`config.mk`:
```
export PLATFORM = ihp-sg13g2
export DESIGN_NAME = ps2_key_decoder
export DESIGN_NICKNAME = d
export VERILOG_FILES = /design/src/rtl/ps2_key_decoder.sv
export SDC_FILE = /design/constraint.sdc
export NUM_CORES = 1
export LEC_CHECK = 0
export ABC_AREA = 0
export BUFFER_PORTS_ARGS = -buffer_cell sg13g2_buf_2
export CAP_MARGIN = 20
export CORE_ASPECT_RATIO = 0.8
export CORE_MARGIN = 20
export CORE_UTILIZATION = 55
export DETAILED_ROUTE_END_ITERATION = 8
export GPL_ROUTABILITY_DRIVEN = 0
export GPL_TIMING_DRIVEN = 0
export HOLD_SLACK_MARGIN = 0.15
export PLACE_DENSITY_LB_ADDON = 0.2
export REMOVE_ABC_BUFFERS = 1
export SLEW_MARGIN = 25
export SYNTH_ARGS = -nofsm -noshare
export SYNTH_HDL_FRONTEND = slang
export SYNTH_SLANG_ARGS = --single-unit
```
`constraint.sdc`:
```
create_clock -name clk -period 1.83 [get_ports clk]
set_input_delay 0.549 -clock clk [delete_from_list [all_inputs] [get_ports clk]]
set_output_delay 0.549 -clock clk [all_outputs]
set_load 0.05 [all_outputs]
```
`src/rtl/ps2_key_decoder.sv`:
```
// PS/2 set-2 scan-code decoder for Breakout controls: tracks E0/F0/E1 prefixes
// and turns make/break sequences into paddle holds, launch and level selection.
module ps2_key_decoder #(
  parameter int         TIMEOUT_CYCLES = 100000,
  parameter int         CNT_W          = 17,
  parameter logic [3:0] DEFAULT_LEVEL  = 4'd1
) (
  input  logic       clk,
  input  logic       rst,
  input  logic [7:0] byte_in,
  input  logic       byte_valid,
  input  logic       byte_err,
  output logic       left_held,
  output logic       right_held,
  output logic       launch_pulse,
  output logic [3:0] level,
  output logic       level_valid,
  output logic [7:0] err_count
);

  typedef enum logic [2:0] {
    S_IDLE    = 3'd0,
    S_BRK     = 3'd1,
    S_EXT     = 3'd2,
    S_EXT_BRK = 3'd3,
    S_SKIP    = 3'd4
  } state_t;

  localparam logic [7:0] C_EXT   = 8'hE0;
  localparam logic [7:0] C_BRK   = 8'hF0;
  localparam logic [7:0] C_PAUSE = 8'hE1;
  localparam logic [7:0] C_SPACE = 8'h29;
  localparam logic [7:0] C_LEFT  = 8'h6B;
  localparam logic [7:0] C_RIGHT = 8'h74;
  localparam logic [CNT_W-1:0] TO_LAST = CNT_W'(TIMEOUT_CYCLES - 1);

  // Digit keys 1..8 map to levels 1..8; zero means "not a level key".
  function automatic logic [3:0] digit_level(input logic [7:0] code);
    logic [3:0] lvl;
    case (code)
      8'h16:   lvl = 4'd1;
      8'h1E:   lvl = 4'd2;
      8'h26:   lvl = 4'd3;
      8'h25:   lvl = 4'd4;
      8'h2E:   lvl = 4'd5;
      8'h36:   lvl = 4'd6;
      8'h3D:   lvl = 4'd7;
      8'h3E:   lvl = 4'd8;
      default: lvl = 4'd0;
    endcase
    return lvl;
  endfunction

  state_t           r_state;
  logic [2:0]       r_skip_cnt;
  logic [CNT_W-1:0] r_to_cnt;
  logic             r_space_held;
  logic             r_left_held;
  logic             r_right_held;
  logic             r_launch_pulse;
  logic [3:0]       r_level;
  logic             r_level_valid;
  logic [7:0]       r_err_count;
  logic [3:0]       w_digit;

  assign w_digit = digit_level(byte_in);

  always_ff @(posedge clk) begin
    if (rst) begin
      r_state        <= S_IDLE;
      r_skip_cnt     <= 3'd0;
      r_to_cnt       <= '0;
      r_space_held   <= 1'b0;
      r_left_held    <= 1'b0;
      r_right_held   <= 1'b0;
      r_launch_pulse <= 1'b0;
      r_level        <= DEFAULT_LEVEL;
      r_level_valid  <= 1'b0;
      r_err_count    <= 8'd0;
    end else begin
      r_launch_pulse <= 1'b0;
      r_level_valid  <= 1'b0;
      if (byte_valid) begin
        r_to_cnt <= '0;
        if (byte_err) begin
          r_state      <= S_IDLE;
          r_left_held  <= 1'b0;
          r_right_held <= 1'b0;
          r_space_held <= 1'b0;
          if (r_err_count != 8'hFF) begin
            r_err_count <= r_err_count + 8'd1;
          end
        end else if (r_state == S_SKIP) begin
          // Pause emits a fixed 8-byte burst with no break code; swallow it whole.
          r_skip_cnt <= r_skip_cnt - 3'd1;
          if (r_skip_cnt <= 3'd1) begin
            r_state <= S_IDLE;
          end
        end else if (byte_in == C_EXT) begin
          r_state <= S_EXT;
        end else if (byte_in == C_BRK) begin
          case (r_state)
            S_IDLE:  r_state <= S_BRK;
            S_EXT:   r_state <= S_EXT_BRK;
            default: r_state <= r_state;
          endcase
        end else if (byte_in == C_PAUSE) begin
          r_state    <= S_SKIP;
          r_skip_cnt <= 3'd7;
        end else begin
          r_state <= S_IDLE;
          case (r_state)
            S_IDLE: begin
              if (byte_in == C_SPACE) begin
                r_launch_pulse <= ~r_space_held;
                r_space_held   <= 1'b1;
              end
            end
            S_BRK: begin
              if (byte_in == C_SPACE) begin
                r_space_held <= 1'b0;
              end else if (w_digit != 4'd0) begin
                r_level       <= w_digit;
                r_level_valid <= 1'b1;
              end
            end
            S_EXT: begin
              if (byte_in == C_LEFT) begin
                r_left_held <= 1'b1;
              end else if (byte_in == C_RIGHT) begin
                r_right_held <= 1'b1;
              end
            end
            S_EXT_BRK: begin
              if (byte_in == C_LEFT) begin
                r_left_held <= 1'b0;
              end else if (byte_in == C_RIGHT) begin
                r_right_held <= 1'b0;
              end
            end
            default: r_state <= S_IDLE;
          endcase
        end
      end else if (r_state != S_IDLE) begin
        // Abandon a half-received sequence; held flags survive the timeout.
        if (r_to_cnt == TO_LAST) begin
          r_state  <= S_IDLE;
          r_to_cnt <= '0;
        end else begin
          r_to_cnt <= r_to_cnt + CNT_W'(1);
        end
      end else begin
        r_to_cnt <= '0;
      end
    end
  end

  assign left_held    = r_left_held;
  assign right_held   = r_right_held;
  assign launch_pulse = r_launch_pulse;
  assign level        = r_level;
  assign level_valid  = r_level_valid;
  assign err_count    = r_err_count;

endmodule

```
`ihp-sg13g2_excerpts/config.mk`:
```
# Excerpt of ihp-sg13g2/config.mk
# The design's config.mk overrides what is set with ?=.
export DONT_USE_CELLS += \
sg13g2_lgcp_1 \
sg13g2_sighold \
sg13g2_slgcp_1 \
sg13g2_dfrbp_2
export CORE_MARGIN ?= 17.5
export PLACE_DENSITY ?= 0.65
export MIN_ROUTING_LAYER    ?= Metal2
export MAX_ROUTING_LAYER    ?= Metal5
```
`ihp-sg13g2_excerpts/tech.lef`:
```
# Excerpt of ihp-sg13g2/lef/sg13g2_tech.lef
LAYER Metal2
  TYPE ROUTING ;
  DIRECTION VERTICAL ;
  PITCH 0.48 ;
  WIDTH 0.20 ;
END Metal2
LAYER Metal3
  TYPE ROUTING ;
  DIRECTION HORIZONTAL ;
  PITCH 0.42 ;
  WIDTH 0.20 ;
END Metal3
LAYER Metal4
  TYPE ROUTING ;
  DIRECTION VERTICAL ;
  PITCH 0.48 ;
  WIDTH 0.20 ;
END Metal4
LAYER Metal5
  TYPE ROUTING ;
  DIRECTION HORIZONTAL ;
  PITCH 0.42 ;
  WIDTH 0.20 ;
END Metal5
# Excerpt of ihp-sg13g2/lef/sg13g2_stdcell.lef
SITE CoreSite
  CLASS CORE ;
  SIZE 0.48 BY 3.78 ;
END CoreSite
```
`ihp-sg13g2_excerpts/setRC.tcl`:
```
# Excerpt of ihp-sg13g2/setRC.tcl
# kohm/um and pF/um, for estimates until the routed wires are extracted.
set_layer_rc -layer Metal2 -resistance 2.53519E-03 -capacitance 1.69121E-04
set_layer_rc -layer Metal3 -resistance 1.54329E-03 -capacitance 1.82832E-04
set_layer_rc -layer Metal4 -resistance 6.31424E-04 -capacitance 1.66454E-04
set_layer_rc -layer Metal5 -resistance 6.84051E-04 -capacitance 8.57431E-05
set_wire_rc -signal -resistance 2.07259E-03 -capacitance 1.73072E-04
set_wire_rc -clock -resistance 2.48603E-03 -capacitance 1.44812E-04
```
`ihp-sg13g2_excerpts/cells.lib`:
```
/* An excerpt, not the whole library; the values are those that the flow read. It holds, for a
   selection of cell families, the type with the most instances after synthesis (run 1). It also
   covers part of the worst setup path after layout (run 1). Delay tables are given for some arcs of
   that path, cut to the rows and columns near its slews and loads. Of an arc's conditions, only
   those that set its delay on the path are kept. Further tables are examples, with their first few
   index points only. Everything else is left out. */
/* ihp-sg13g2/lib/sg13g2_stdcell_typ_1p20V_25C.lib */
library (sg13g2_stdcell_typ_1p20V_25C) {
  delay_model : table_lookup;
  capacitive_load_unit (1,pf);
  leakage_power_unit : "1pW";
  time_unit : "1ns";
  voltage_unit : "1V";
  input_threshold_pct_fall : 50;
  input_threshold_pct_rise : 50;
  nom_temperature : 25;
  nom_voltage : 1.2;
  output_threshold_pct_fall : 50;
  output_threshold_pct_rise : 50;
  slew_lower_threshold_pct_fall : 20;
  slew_lower_threshold_pct_rise : 20;
  slew_upper_threshold_pct_fall : 80;
  slew_upper_threshold_pct_rise : 80;
  operating_conditions (sg13g2_stdcell_typ_1p20V_25C) {
    process : 1;
    temperature : 25;
    voltage : 1.2;
  }
  power_lut_template (POWER_7x7ds1) {
    variable_1 : input_transition_time;
    variable_2 : total_output_net_capacitance;
  }
  lu_table_template (TIMING_DELAY_7x7ds1) {
    variable_1 : input_net_transition;
    variable_2 : total_output_net_capacitance;
  }
  power_lut_template (passive_POWER_7x1ds1) {
    variable_1 : input_transition_time;
  }
  cell (sg13g2_buf_1) {
    area : 7.2576;
    pin (X) {
      direction : "output";
      function : "A";
      max_capacitance : 0.3;
      timing () {
        related_pin : "A";
        timing_sense : positive_unate;
        timing_type : combinational;
        cell_rise (TIMING_DELAY_7x7ds1) {
          index_1 ("0.0186, 0.0966");
          index_2 ("0.039, 0.0648, 0.108");
          values ( \
            "0.158891, 0.230819, 0.350969", \
            "0.192875, 0.26469, 0.385024" \
          );
        }
      }
    }
    pin (A) {
      direction : "input";
      capacitance : 0.00226339;
      rise_capacitance : 0.00229273;
      fall_capacitance : 0.00223405;
    }
  }
  cell (sg13g2_buf_2) {
    area : 9.072;
    pin (X) {
      direction : "output";
      function : "A";
      max_capacitance : 0.6;
      timing () {
        related_pin : "A";
        timing_sense : positive_unate;
        timing_type : combinational;
        cell_rise (TIMING_DELAY_7x7ds1) {
          index_1 ("0.0186, 0.0966");
          index_2 ("0.001, 0.0468");
          values ( \
            "0.0560683, 0.126202", \
            "0.0935084, 0.164723" \
          );
        }
      }
    }
    pin (A) {
      direction : "input";
      capacitance : 0.00261926;
      rise_capacitance : 0.002663;
      fall_capacitance : 0.00257552;
    }
  }
  cell (sg13g2_dfrbpq_1) {
    area : 48.9888;
    cell_leakage_power : 510.516;
    pin (Q) {
      direction : "output";
      function : "IQ";
      max_capacitance : 0.3;
    }
    pin (CLK) {
      direction : "input";
      capacitance : 0.00276968;
      rise_capacitance : 0.00296935;
      fall_capacitance : 0.00253673;
      internal_power () {
        rise_power (passive_POWER_7x1ds1) {
          index_1 ("0.0186, 0.0966");
          values ( \
            "0.0110468, 0.0106605" \
          );
        }
      }
    }
    pin (D) {
      direction : "input";
      capacitance : 0.00141962;
      rise_capacitance : 0.00140953;
      fall_capacitance : 0.00142972;
    }
    pin (RESET_B) {
      direction : "input";
      capacitance : 0.00508666;
      rise_capacitance : 0.00509659;
      fall_capacitance : 0.00507838;
    }
    ff (IQ,IQN) {
      clear : "RESET_B'";
      clocked_on : "CLK";
      next_state : "D";
    }
  }
  cell (sg13g2_inv_1) {
    area : 5.4432;
    cell_leakage_power : 63.0032;
    pin (Y) {
      direction : "output";
      function : "!(A)";
      max_capacitance : 0.3;
    }
    pin (A) {
      direction : "input";
      capacitance : 0.00286745;
      rise_capacitance : 0.0029192;
      fall_capacitance : 0.00281571;
    }
  }
  cell (sg13g2_mux2_1) {
    area : 18.144;
    pin (X) {
      direction : "output";
      function : "(!S*A0)+(S*A1)";
      max_capacitance : 0.3;
      timing () {
        related_pin : "S";
        timing_sense : negative_unate;
        timing_type : combinational;
        when : "(A0 * !A1)";
        cell_fall (TIMING_DELAY_7x7ds1) {
          index_1 ("0.0966, 0.174, 0.3294");
          index_2 ("0.001, 0.0234, 0.039");
          values ( \
            "0.171992, 0.237997, 0.274246", \
            "0.193266, 0.259153, 0.295551", \
            "0.223782, 0.289763, 0.326061" \
          );
        }
      }
    }
    pin (A0) {
      direction : "input";
      capacitance : 0.00278055;
      rise_capacitance : 0.00282301;
      fall_capacitance : 0.00273808;
    }
    pin (A1) {
      direction : "input";
      capacitance : 0.00288461;
      rise_capacitance : 0.0029269;
      fall_capacitance : 0.00284232;
    }
    pin (S) {
      direction : "input";
      capacitance : 0.00505031;
      rise_capacitance : 0.00509659;
      fall_capacitance : 0.00500403;
    }
  }
  cell (sg13g2_nand2_1) {
    area : 7.2576;
    cell_leakage_power : 81.2456;
    pin (Y) {
      direction : "output";
      function : "!(A*B)";
      max_capacitance : 0.3;
      timing () {
        related_pin : "B";
        timing_sense : negative_unate;
        timing_type : combinational;
        cell_fall (TIMING_DELAY_7x7ds1) {
          index_1 ("0.0966, 0.174");
          index_2 ("0.001, 0.0234, 0.039");
          values ( \
            "0.0596944, 0.16506, 0.229528", \
            "0.0739712, 0.196359, 0.264002" \
          );
        }
      }
    }
    pin (A) {
      direction : "input";
      capacitance : 0.00288593;
      rise_capacitance : 0.00292764;
      fall_capacitance : 0.00284422;
    }
    pin (B) {
      direction : "input";
      capacitance : 0.00297812;
      rise_capacitance : 0.00309603;
      fall_capacitance : 0.0028602;
    }
  }
  cell (sg13g2_nor2_1) {
    area : 7.2576;
    cell_leakage_power : 82.9235;
    pin (Y) {
      direction : "output";
      function : "!(A+B)";
      max_capacitance : 0.3;
      timing () {
        related_pin : "A";
        timing_sense : negative_unate;
        timing_type : combinational;
        cell_rise (TIMING_DELAY_7x7ds1) {
          index_1 ("0.0186, 0.0966, 0.174, 0.3294");
          index_2 ("0.001, 0.0234");
          values ( \
            "0.0419479, 0.172917", \
            "0.0656106, 0.20404", \
            "0.078468, 0.231196", \
            "0.0942048, 0.278964" \
          );
        }
      }
      internal_power () {
        related_pin : "B";
        rise_power (POWER_7x7ds1) {
          index_1 ("0.0186, 0.0966");
          index_2 ("0.001, 0.0234");
          values ( \
            "0.00214703, 0.00254861", \
            "0.00206685, 0.00230515" \
          );
        }
      }
    }
    pin (A) {
      direction : "input";
      capacitance : 0.00304068;
      rise_capacitance : 0.00301218;
      fall_capacitance : 0.00306918;
    }
    pin (B) {
      direction : "input";
      capacitance : 0.00291906;
      rise_capacitance : 0.00299277;
      fall_capacitance : 0.00284534;
    }
  }
  cell (sg13g2_nor2b_2) {
    area : 12.7008;
    pin (Y) {
      direction : "output";
      function : "!(A+!B_N)";
      max_capacitance : 0.6;
      timing () {
        related_pin : "B_N";
        timing_sense : positive_unate;
        timing_type : combinational;
        cell_rise (TIMING_DELAY_7x7ds1) {
          index_1 ("0.0966, 0.174");
          index_2 ("0.001, 0.0468");
          values ( \
            "0.116584, 0.252127", \
            "0.14183, 0.278166" \
          );
        }
      }
    }
    pin (A) {
      direction : "input";
      capacitance : 0.00567165;
      rise_capacitance : 0.00582798;
      fall_capacitance : 0.00551533;
    }
    pin (B_N) {
      direction : "input";
      capacitance : 0.00268047;
      rise_capacitance : 0.00272502;
      fall_capacitance : 0.00263592;
    }
  }
  cell (sg13g2_or4_1) {
    area : 14.5152;
    pin (X) {
      direction : "output";
      function : "(A+B+C+D)";
      max_capacitance : 0.3;
      timing () {
        related_pin : "D";
        timing_sense : positive_unate;
        timing_type : combinational;
        cell_fall (TIMING_DELAY_7x7ds1) {
          index_1 ("0.0186, 0.0966, 0.174");
          index_2 ("0.001, 0.0234");
          values ( \
            "0.140717, 0.227439", \
            "0.166576, 0.253652", \
            "0.190548, 0.278023" \
          );
        }
      }
    }
    pin (A) {
      direction : "input";
      capacitance : 0.00258785;
      rise_capacitance : 0.00260102;
      fall_capacitance : 0.00257468;
    }
    pin (B) {
      direction : "input";
      capacitance : 0.00249715;
      rise_capacitance : 0.00253225;
      fall_capacitance : 0.00246206;
    }
    pin (C) {
      direction : "input";
      capacitance : 0.00246439;
      rise_capacitance : 0.00251537;
      fall_capacitance : 0.00241342;
    }
    pin (D) {
      direction : "input";
      capacitance : 0.00238229;
      rise_capacitance : 0.00248657;
      fall_capacitance : 0.00227801;
    }
  }
  cell (sg13g2_xor2_1) {
    area : 14.5152;
    cell_leakage_power : 184.817;
    pin (X) {
      direction : "output";
      function : "(A^B)";
      max_capacitance : 0.3;
    }
    pin (A) {
      direction : "input";
      capacitance : 0.00574527;
      rise_capacitance : 0.00581365;
      fall_capacitance : 0.00567688;
    }
    pin (B) {
      direction : "input";
      capacitance : 0.00513561;
      rise_capacitance : 0.00521677;
      fall_capacitance : 0.00505445;
    }
  }
}
```
# Cells and area after synthesis (run 1), for the excerpt's cell types

Instances and area:

| library cell                  | count | area (um2) |
|---|---|---|
| dfrbpq_1                      | 40    | 1959.6 |
| nor2_1                        | 37    | 268.5 |
| nand2_1                       | 18    | 130.6 |
| inv_1                         | 13    | 70.8 |
| xor2_1                        | 12    | 174.2 |
| mux2_1                        | 6     | 108.9 |
| buf_1                         | 2     | 14.5 |
| or4_1                         | 1     | 14.5 |
| nor2b_2                       | 1     | 12.7 |
| buf_2                         | 1     | 9.1 |
| types not in the excerpt (22) | 130   | 1418.7 |
| total                         | 261   | 4182.1 |

# Slew, load and delay along the final worst setup path (run 1)

With extracted wires. A load is pins plus wire; the timer also models wire resistance, so a delay can differ from the table's value at that load.

Path type: in2reg
Input arrival: 0.5490 ns

Arc by arc:

| library cell | arc      | transitions  | input wire delay (ns) | input transition (ns) | load capacitance (pF) | cell delay (ns) |
|---|---|---|---|---|---|---|
| buf_2        | A to X   | rise to rise | 0.0000                | 0.0001                | 0.0146                | 0.0678 |
| buf_1        | A to X   | rise to rise | 0.0002                | 0.0393                | 0.0402                | 0.1708 |
| nor2b_2      | B_N to Y | rise to rise | 0.0008                | 0.1689                | 0.0074                | 0.1592 |
| buf_1        | A to X   | rise to rise | 0.0001                | 0.0552                | 0.0397                | 0.1763 |
| nand2_1      | B to Y   | rise to fall | 0.0006                | 0.1668                | 0.0027                | 0.0819 |
| or4_1        | D to X   | fall to fall | 0.0000                | 0.0453                | 0.0212                | 0.2274 |
| nor2_1       | A to Y   | fall to rise | 0.0003                | 0.1046                | 0.0166                | 0.1645 |
| mux2_1       | S to X   | rise to fall | 0.0001                | 0.1666                | 0.0048                | 0.2023 |

Arrival time: 1.8014 ns
Required time: 1.9380 ns
Setup slack: 0.1366 ns

==> results_dict.tcl, run 1 <==
set metrics [dict create \
    first_iter_violations 57 \
    io_pins 28 \
    synth_area_per_cell_um2 16.0 \
    dieHeight_um 118 \
    cts_hold_buf 0 \
    post_dp_cell_area_mm2 0.00468 \
    first_pass_iters 4 \
    dieWidth_um 137 \
    dp_hpwl_um 5530 \
    start_util 0.601 \
    p_int_w 0.00139 \
    clkPwrFrac 0.224 \
    clock_sinks 40 \
    cts_resized 0 \
    coreArea_mm2 0.00696 \
    critical_path_class "in2reg" \
    synthXorXnorAreaFrac 0.0729 \
    startpoint_type "input pin" \
    synth-simple-area-share 0.296 \
    final-setup-viol-count 0 \
    yosysWarnings 1 \
    synth_top_area_share 0.469 \
    p_switching_w 0.000248 \
    grt_use_total 0.0623 \
    drive_gt1_frac 0.112 \
    slew_violations 0 \
    clk_latency_ns 0.22 \
    finalHoldViolations 0 \
    ys_ff_latch 40 \
    postRouteAntennaNets 0 \
    cp-end-kind "flip-flop" \
    pwr-share-comb 0.053 \
    rsz0062_at_grt "no" \
    grt_start_max_net_pins 9 \
    viasPerCell 5.57 \
    cts_tree "built" \
    required_ns 1.94 \
    clk_path_buf_depth 2 \
    gr-total-overflow 0 \
    relSlewSlack 0.853 \
    path_max_fanout 8 \
    synth_comb_area_leader "simple AND/OR/NAND/NOR gates" \
    tap-cell-count 0 \
    synth-compound-area-share 0.0915 \
    num-fill-cells 340 \
    p_leak_nw 153 \
    first_global_vias 2098 \
    syn_inst 261 \
    tightest_slew_ns 0.368 \
    antenna_found_initial 0 \
    clock-root-buffer "buf_4" \
    syn_area_mm2 0.00418 \
    drc 0 \
    final.min_clock_period_ns 1.69 \
    cts_htree_levels 3 \
    num_vias 1895 \
    postCtsSetupBuffers 0 \
    port_buffers 27 \
    ff2ff_setup_slack_ns 0.38 \
    ys_seq_area_frac 0.469 \
    finalClockSkew_ns 0.00421 \
    power_frac_seq 0.723 \
    outcome "complete, no violations" \
    grt_first_pass_wirelength_um 11700 \
    synth_area_leaders "dfrbpq_1 (47%), nor2_1 (6.4%), xor2_1 (4.2%)" \
    rows 19 \
    synth_cell_types 32 \
    timing.fmax_ghz 0.591 \
    irDropWorstVdd_v 0.00242 \
    arrival_ns 1.80 \
    dieArea_mm2 0.0162 \
    min_period_over_period 0.925 \
    wl_per_cell_um 20.5 \
    synth_top_area_cell "dfrbpq_1" \
    wl_um 6960 \
    layout.nets 354 \
    cap_violations 0 \
    synthMuxAreaShare 0.0260 \
    total_power_w 0.00164 \
    switching_share 0.151 \
    clk_pin_slew_ns 0.04 \
    area_growth_pct 15.1 \
    fin_area_mm2 0.00481 \
    hold_class "reg2reg" \
    drv_fanout 0 \
    p_per_area_mw_per_mm2 341 \
    diodes 0 \
    cts_made_buffers 9 \
]
-- cell type report --
class / instances / area (µm²) / share of cell area
multi-input combinational: 200 / 2040 / 0.423
sequential: 40 / 1960 / 0.407
timing repair buffer: 38 / 325 / 0.0675
tie: 40 / 290 / 0.0603
clock buffer: 9 / 131 / 0.0271
inverter: 13 / 70.8 / 0.0147
-- kinds of logic (layout without fill, tap and decap cells) --
group                     count (synthesis)  count (layout)
AOI/OAI and AO/OA                        36              36
xor gates and xnor gates                 21              21
buffers and inverters                    20              60
DFF                                      40              40
muxes                                     6               6
other                                     1              40
and+or+nand+nor                         137             137
-- stage by stage --
stage / setup WS, ns / TNS [ns] / instances / hold slack, ns / utilization
2_1_floorplan: 0.405 / 0 / 293 / 0.238 / -
6_report: 0.137 / 0 / 340 / 0.278 / 0.691
3_3_place_gp: -0.00274 / -0.00274 / 320 / 0.257 / 0.661
3_5_place_dp: -0.103 / -0.199 / 331 / 0.263 / 0.672
4_1_cts: 0.132 / 0 / 340 / 0.279 / 0.691
5_1_grt: 0.0630 / 0 / 340 / 0.299 / 0.691
-- power by group through the flow --
stage / registers (W) / clock network, W / logic (W)
CTS: 0.00119 / 0.000381 / 0.0000846
global route: 0.00119 / 0.000406 / 0.0000966
floorplan: 0.00120 / 0 / 0.0000445
global placement: 0.00120 / 0 / 0.0000777
finish: 0.00119 / 0.000368 / 0.0000869
detailed placement: 0.00120 / 0 / 0.0000843
-- cells in the mapped netlist, drive strengths merged --
| library cell | number |
|---|---|
| xor2 | 12 |
| nand2b | 5 |
| and3 | 5 |
| a21oi | 11 |
| and4 | 1 |
| nor2b | 15 |
| nand3 | 9 |
| or2 | 7 |
| nand3b | 4 |
| o21ai | 11 |
| nor2 | 37 |
| nor4 | 10 |
| or4 | 1 |
| nand4 | 9 |
| a21o | 5 |
| nand2 | 18 |
| inv | 13 |
| nor3 | 9 |
| and2 | 6 |
| a22oi | 3 |
| xnor2 | 9 |
| buf | 7 |
| or3 | 1 |
| mux2 | 6 |
| a221oi | 6 |
| tiehi | 1 |
| dfrbpq | 40 |
-- cell usage in the layout, fill, tap and decap left out --
cell and n:
dfrbpq_1 40, tiehi 40, nor2_1 37, buf_2 27, nand2_1 18, nor2b_1 14, inv_1 13, xor2_1 12
o21ai_1 11, a21oi_1 11, buf_1 11, nand4_1 9, nor3_1 9, xnor2_1 9, nor4_1 9, nand3_1 9
buf_4 9, or2_1 7, and2_1 6, a221oi_1 6, mux2_1 6, nand2b_1 5, a21o_1 5, and3_1 5
nand3b_1 4, a22oi_1 3, nor2b_2 1, and4_1 1, or4_1 1, nor4_2 1, or3_1 1
-- path summary, 6_finish.rpt --
check               start      endpoint  cells past startpoint
max            byte_valid      level[1]                      8
min          r_space_held  launch_pulse                      1
max reg2reg   r_to_cnt[0]  r_to_cnt[11]                      6
min reg2reg  r_space_held  launch_pulse                      1
-- registers in the layout (all words and copies together) (netlist names) --
signal	flops
level_valid	1
r_skip_cnt	3
err_count	8
right_held	1
level	4
left_held	1
launch_pulse	1
r_to_cnt	17
r_space_held	1
r_state	3
-- metal layers --
layer | routed length [µm] | track usage | up-vias
Metal3 | 3260 | 0.110 | 14
Metal4 | 100 | 0 | 0
Metal2 | 3590 | 0.143 | 828
Metal5 | 0 | 0 | -
Metal1 | - | - | 1053
-- critical path, cell delays in order --
cell	delay, ns
buf_2	0.07
buf_1	0.17
nor2b_2	0.16
buf_1	0.18
nand2_1	0.08
or4_1	0.23
nor2_1	0.16
mux2_1	0.20
(Power assumes the default switching activity.)
==> run 2: changes to the inputs <==
- BUFFER_PORTS_ARGS: -buffer_cell sg13g2_buf_2 -> unset
- DONT_BUFFER_PORTS: unset -> 1
- SLEW_MARGIN: 25 -> unset
==> results_dict.tcl, run 2 (synthesized netlist as in run 1, its figures left out) <==
set metrics [dict create \
    clk_path_buf_depth 2 \
    holdPathStages 1 \
    clock_sinks 40 \
    diodes 0 \
    postCtsSetupBuffers 0 \
    antenna_found_initial 0 \
    first_iter_violations 53 \
    cpMostUsedCell "or2_1" \
    cts_made_buffers 9 \
    path_cells "nand4_1, or2_1, or2_1, o21ai_1, buf_1, nor2_1" \
    cts_hold_buf 0 \
    fin_area_mm2 0.00451 \
    highest_layer "Metal5" \
    regArea_mm2 0.00196 \
    grt_use_total 0.0598 \
    port_buffers 0 \
    hold_class "reg2reg" \
    critical_path_class "reg2reg" \
    final-setup-viol-count 0 \
    cp_slowest_cell "nand4_1" \
    fin_ws_ns 0.307 \
    wl_per_cell_um 21.5 \
    arrival_ns 1.62 \
    path_max_fanout 8 \
    final_util 0.647 \
    irDropWorstVdd_v 0.00252 \
    reg2reg_depth 6 \
    min_to "launch_pulse" \
    reg2reg_from "r_to_cnt[0]" \
    postRouteAntennaNets 0 \
    slowest_delay_ns 0.35 \
    finalClockSkew_ns 0.00828 \
    coreArea_mm2 0.00696 \
    first_pass_iters 4 \
    required_ns 1.93 \
    drc 0 \
    wl_metal4_um 99 \
    largest-register "r_to_cnt" \
    p_per_area_mw_per_mm2 357 \
    p_leak_nw 166 \
    dieArea_mm2 0.0162 \
    grt_first_pass_wirelength_um 11100 \
    cts_resized 0 \
    min-delay-start "r_space_held" \
    final_cell_mix "dfrbpq_1 (40), tiehi (40), nor2_1 (37)" \
    slew_violations 0 \
    io_pins 28 \
    tightest_slew_ns 0.390 \
    wl_um 6560 \
    gr-total-overflow 0 \
    cts_tree "built" \
    grt_start_max_net_pins 26 \
    rows 19 \
    wl_metal2_um 3220 \
    finalHoldViolations 0 \
    tap-cell-count 0 \
    clk_pin_slew_ns 0.04 \
    num_vias 1812 \
    cap_violations 0 \
    dieHeight_um 118 \
    post_dp_cell_area_mm2 0.00438 \
    drive_gt1_frac 0.0361 \
    largest_reg_flops 17 \
    cts_htree_levels 3 \
    rsz0062_at_grt "no" \
    startpoint_type "flip-flop" \
    dieWidth_um 137 \
    final.min_clock_period_ns 1.52 \
    start_util 0.601 \
    multi_input_area_mm2 0.00204 \
    viasPerCell 5.94 \
    pre_cts_slack_ns 0.212 \
    clk_latency_ns 0.23 \
    relSlewSlack 0.844 \
    clock-root-buffer "buf_4" \
    rr_endpoint "r_to_cnt[12]" \
    layout.nets 319 \
    ff2ff_setup_slack_ns 0.31 \
    drv_fanout 0 \
    min_period_over_period 0.832 \
    wl_metal3_um 3220 \
    outcome "complete, no violations" \
    timing.fmax_ghz 0.657 \
    num-fill-cells 358 \
    area_growth_pct 7.81 \
    first_global_vias 1926 \
    cp-end-kind "flip-flop" \
    dp_hpwl_um 5160 \
]
-- run 2: changes by cell type in the layout (fill, tap and decap cells not counted) --
cell / previous run / this run
buf_2: 27 / 0
buf_1: 11 / 3
-- run 2: how the worst max path moves through the flow --
stage                 from      endpoint  slack (ns)
2_1_floorplan  r_to_cnt[0]  r_to_cnt[10]        0.40
3_3_place_gp   r_to_cnt[0]   r_to_cnt[1]      -0.008
3_5_place_dp    byte_valid      level[1]        0.21
4_1_cts        r_to_cnt[0]  r_to_cnt[12]        0.28
5_1_grt        r_to_cnt[0]   r_to_cnt[6]        0.12
6_report       r_to_cnt[0]  r_to_cnt[12]        0.31
-- run 2: layout make-up --
cell class,count,share of cell area
flip-flops and latches,40,0.435
tie cells,40,0.0644
clock buffers,9,0.0290
repair buffers,3,0.00483
multi-input cells,200,0.452
inverters,13,0.0157
-- run 2: metrics by stage --
stage               total power [W]  cells  hold slack [ns]  setup TNS [ns]
detailed placement          0.00126    296            0.270               0
global placement            0.00126    293            0.261         -0.0671
finish                      0.00161    305            0.277               0
CTS                         0.00162    305            0.281               0
global route                0.00166    305            0.291               0
floorplan                   0.00125    293            0.238               0
-- run 2: power by group --
group / total [W] / internal [W] / switching, W
Clock: 0.000364 / 0.000180 / 0.000184
Combinational: 0.0000553 / 0.0000208 / 0.0000345
Sequential: 0.00119 / 0.00118 / 0.00000772
-- run 2: worst max-delay path, delay by kind of cell (launching register included) --
family	cells	cell delay [ns]
AND/OR/NAND/NOR	4	0.78
buffers and inverters	1	0.21
AO/OA/AOI/OAI	1	0.17
flip-flops	1	0.23
-- run 2: layer usage --
layer   global-route usage  vias to the layer above
Metal1                   -                      982
Metal2               0.138                      804
Metal3               0.105                       24
Metal4                   0                        2
Metal5                   0                        -
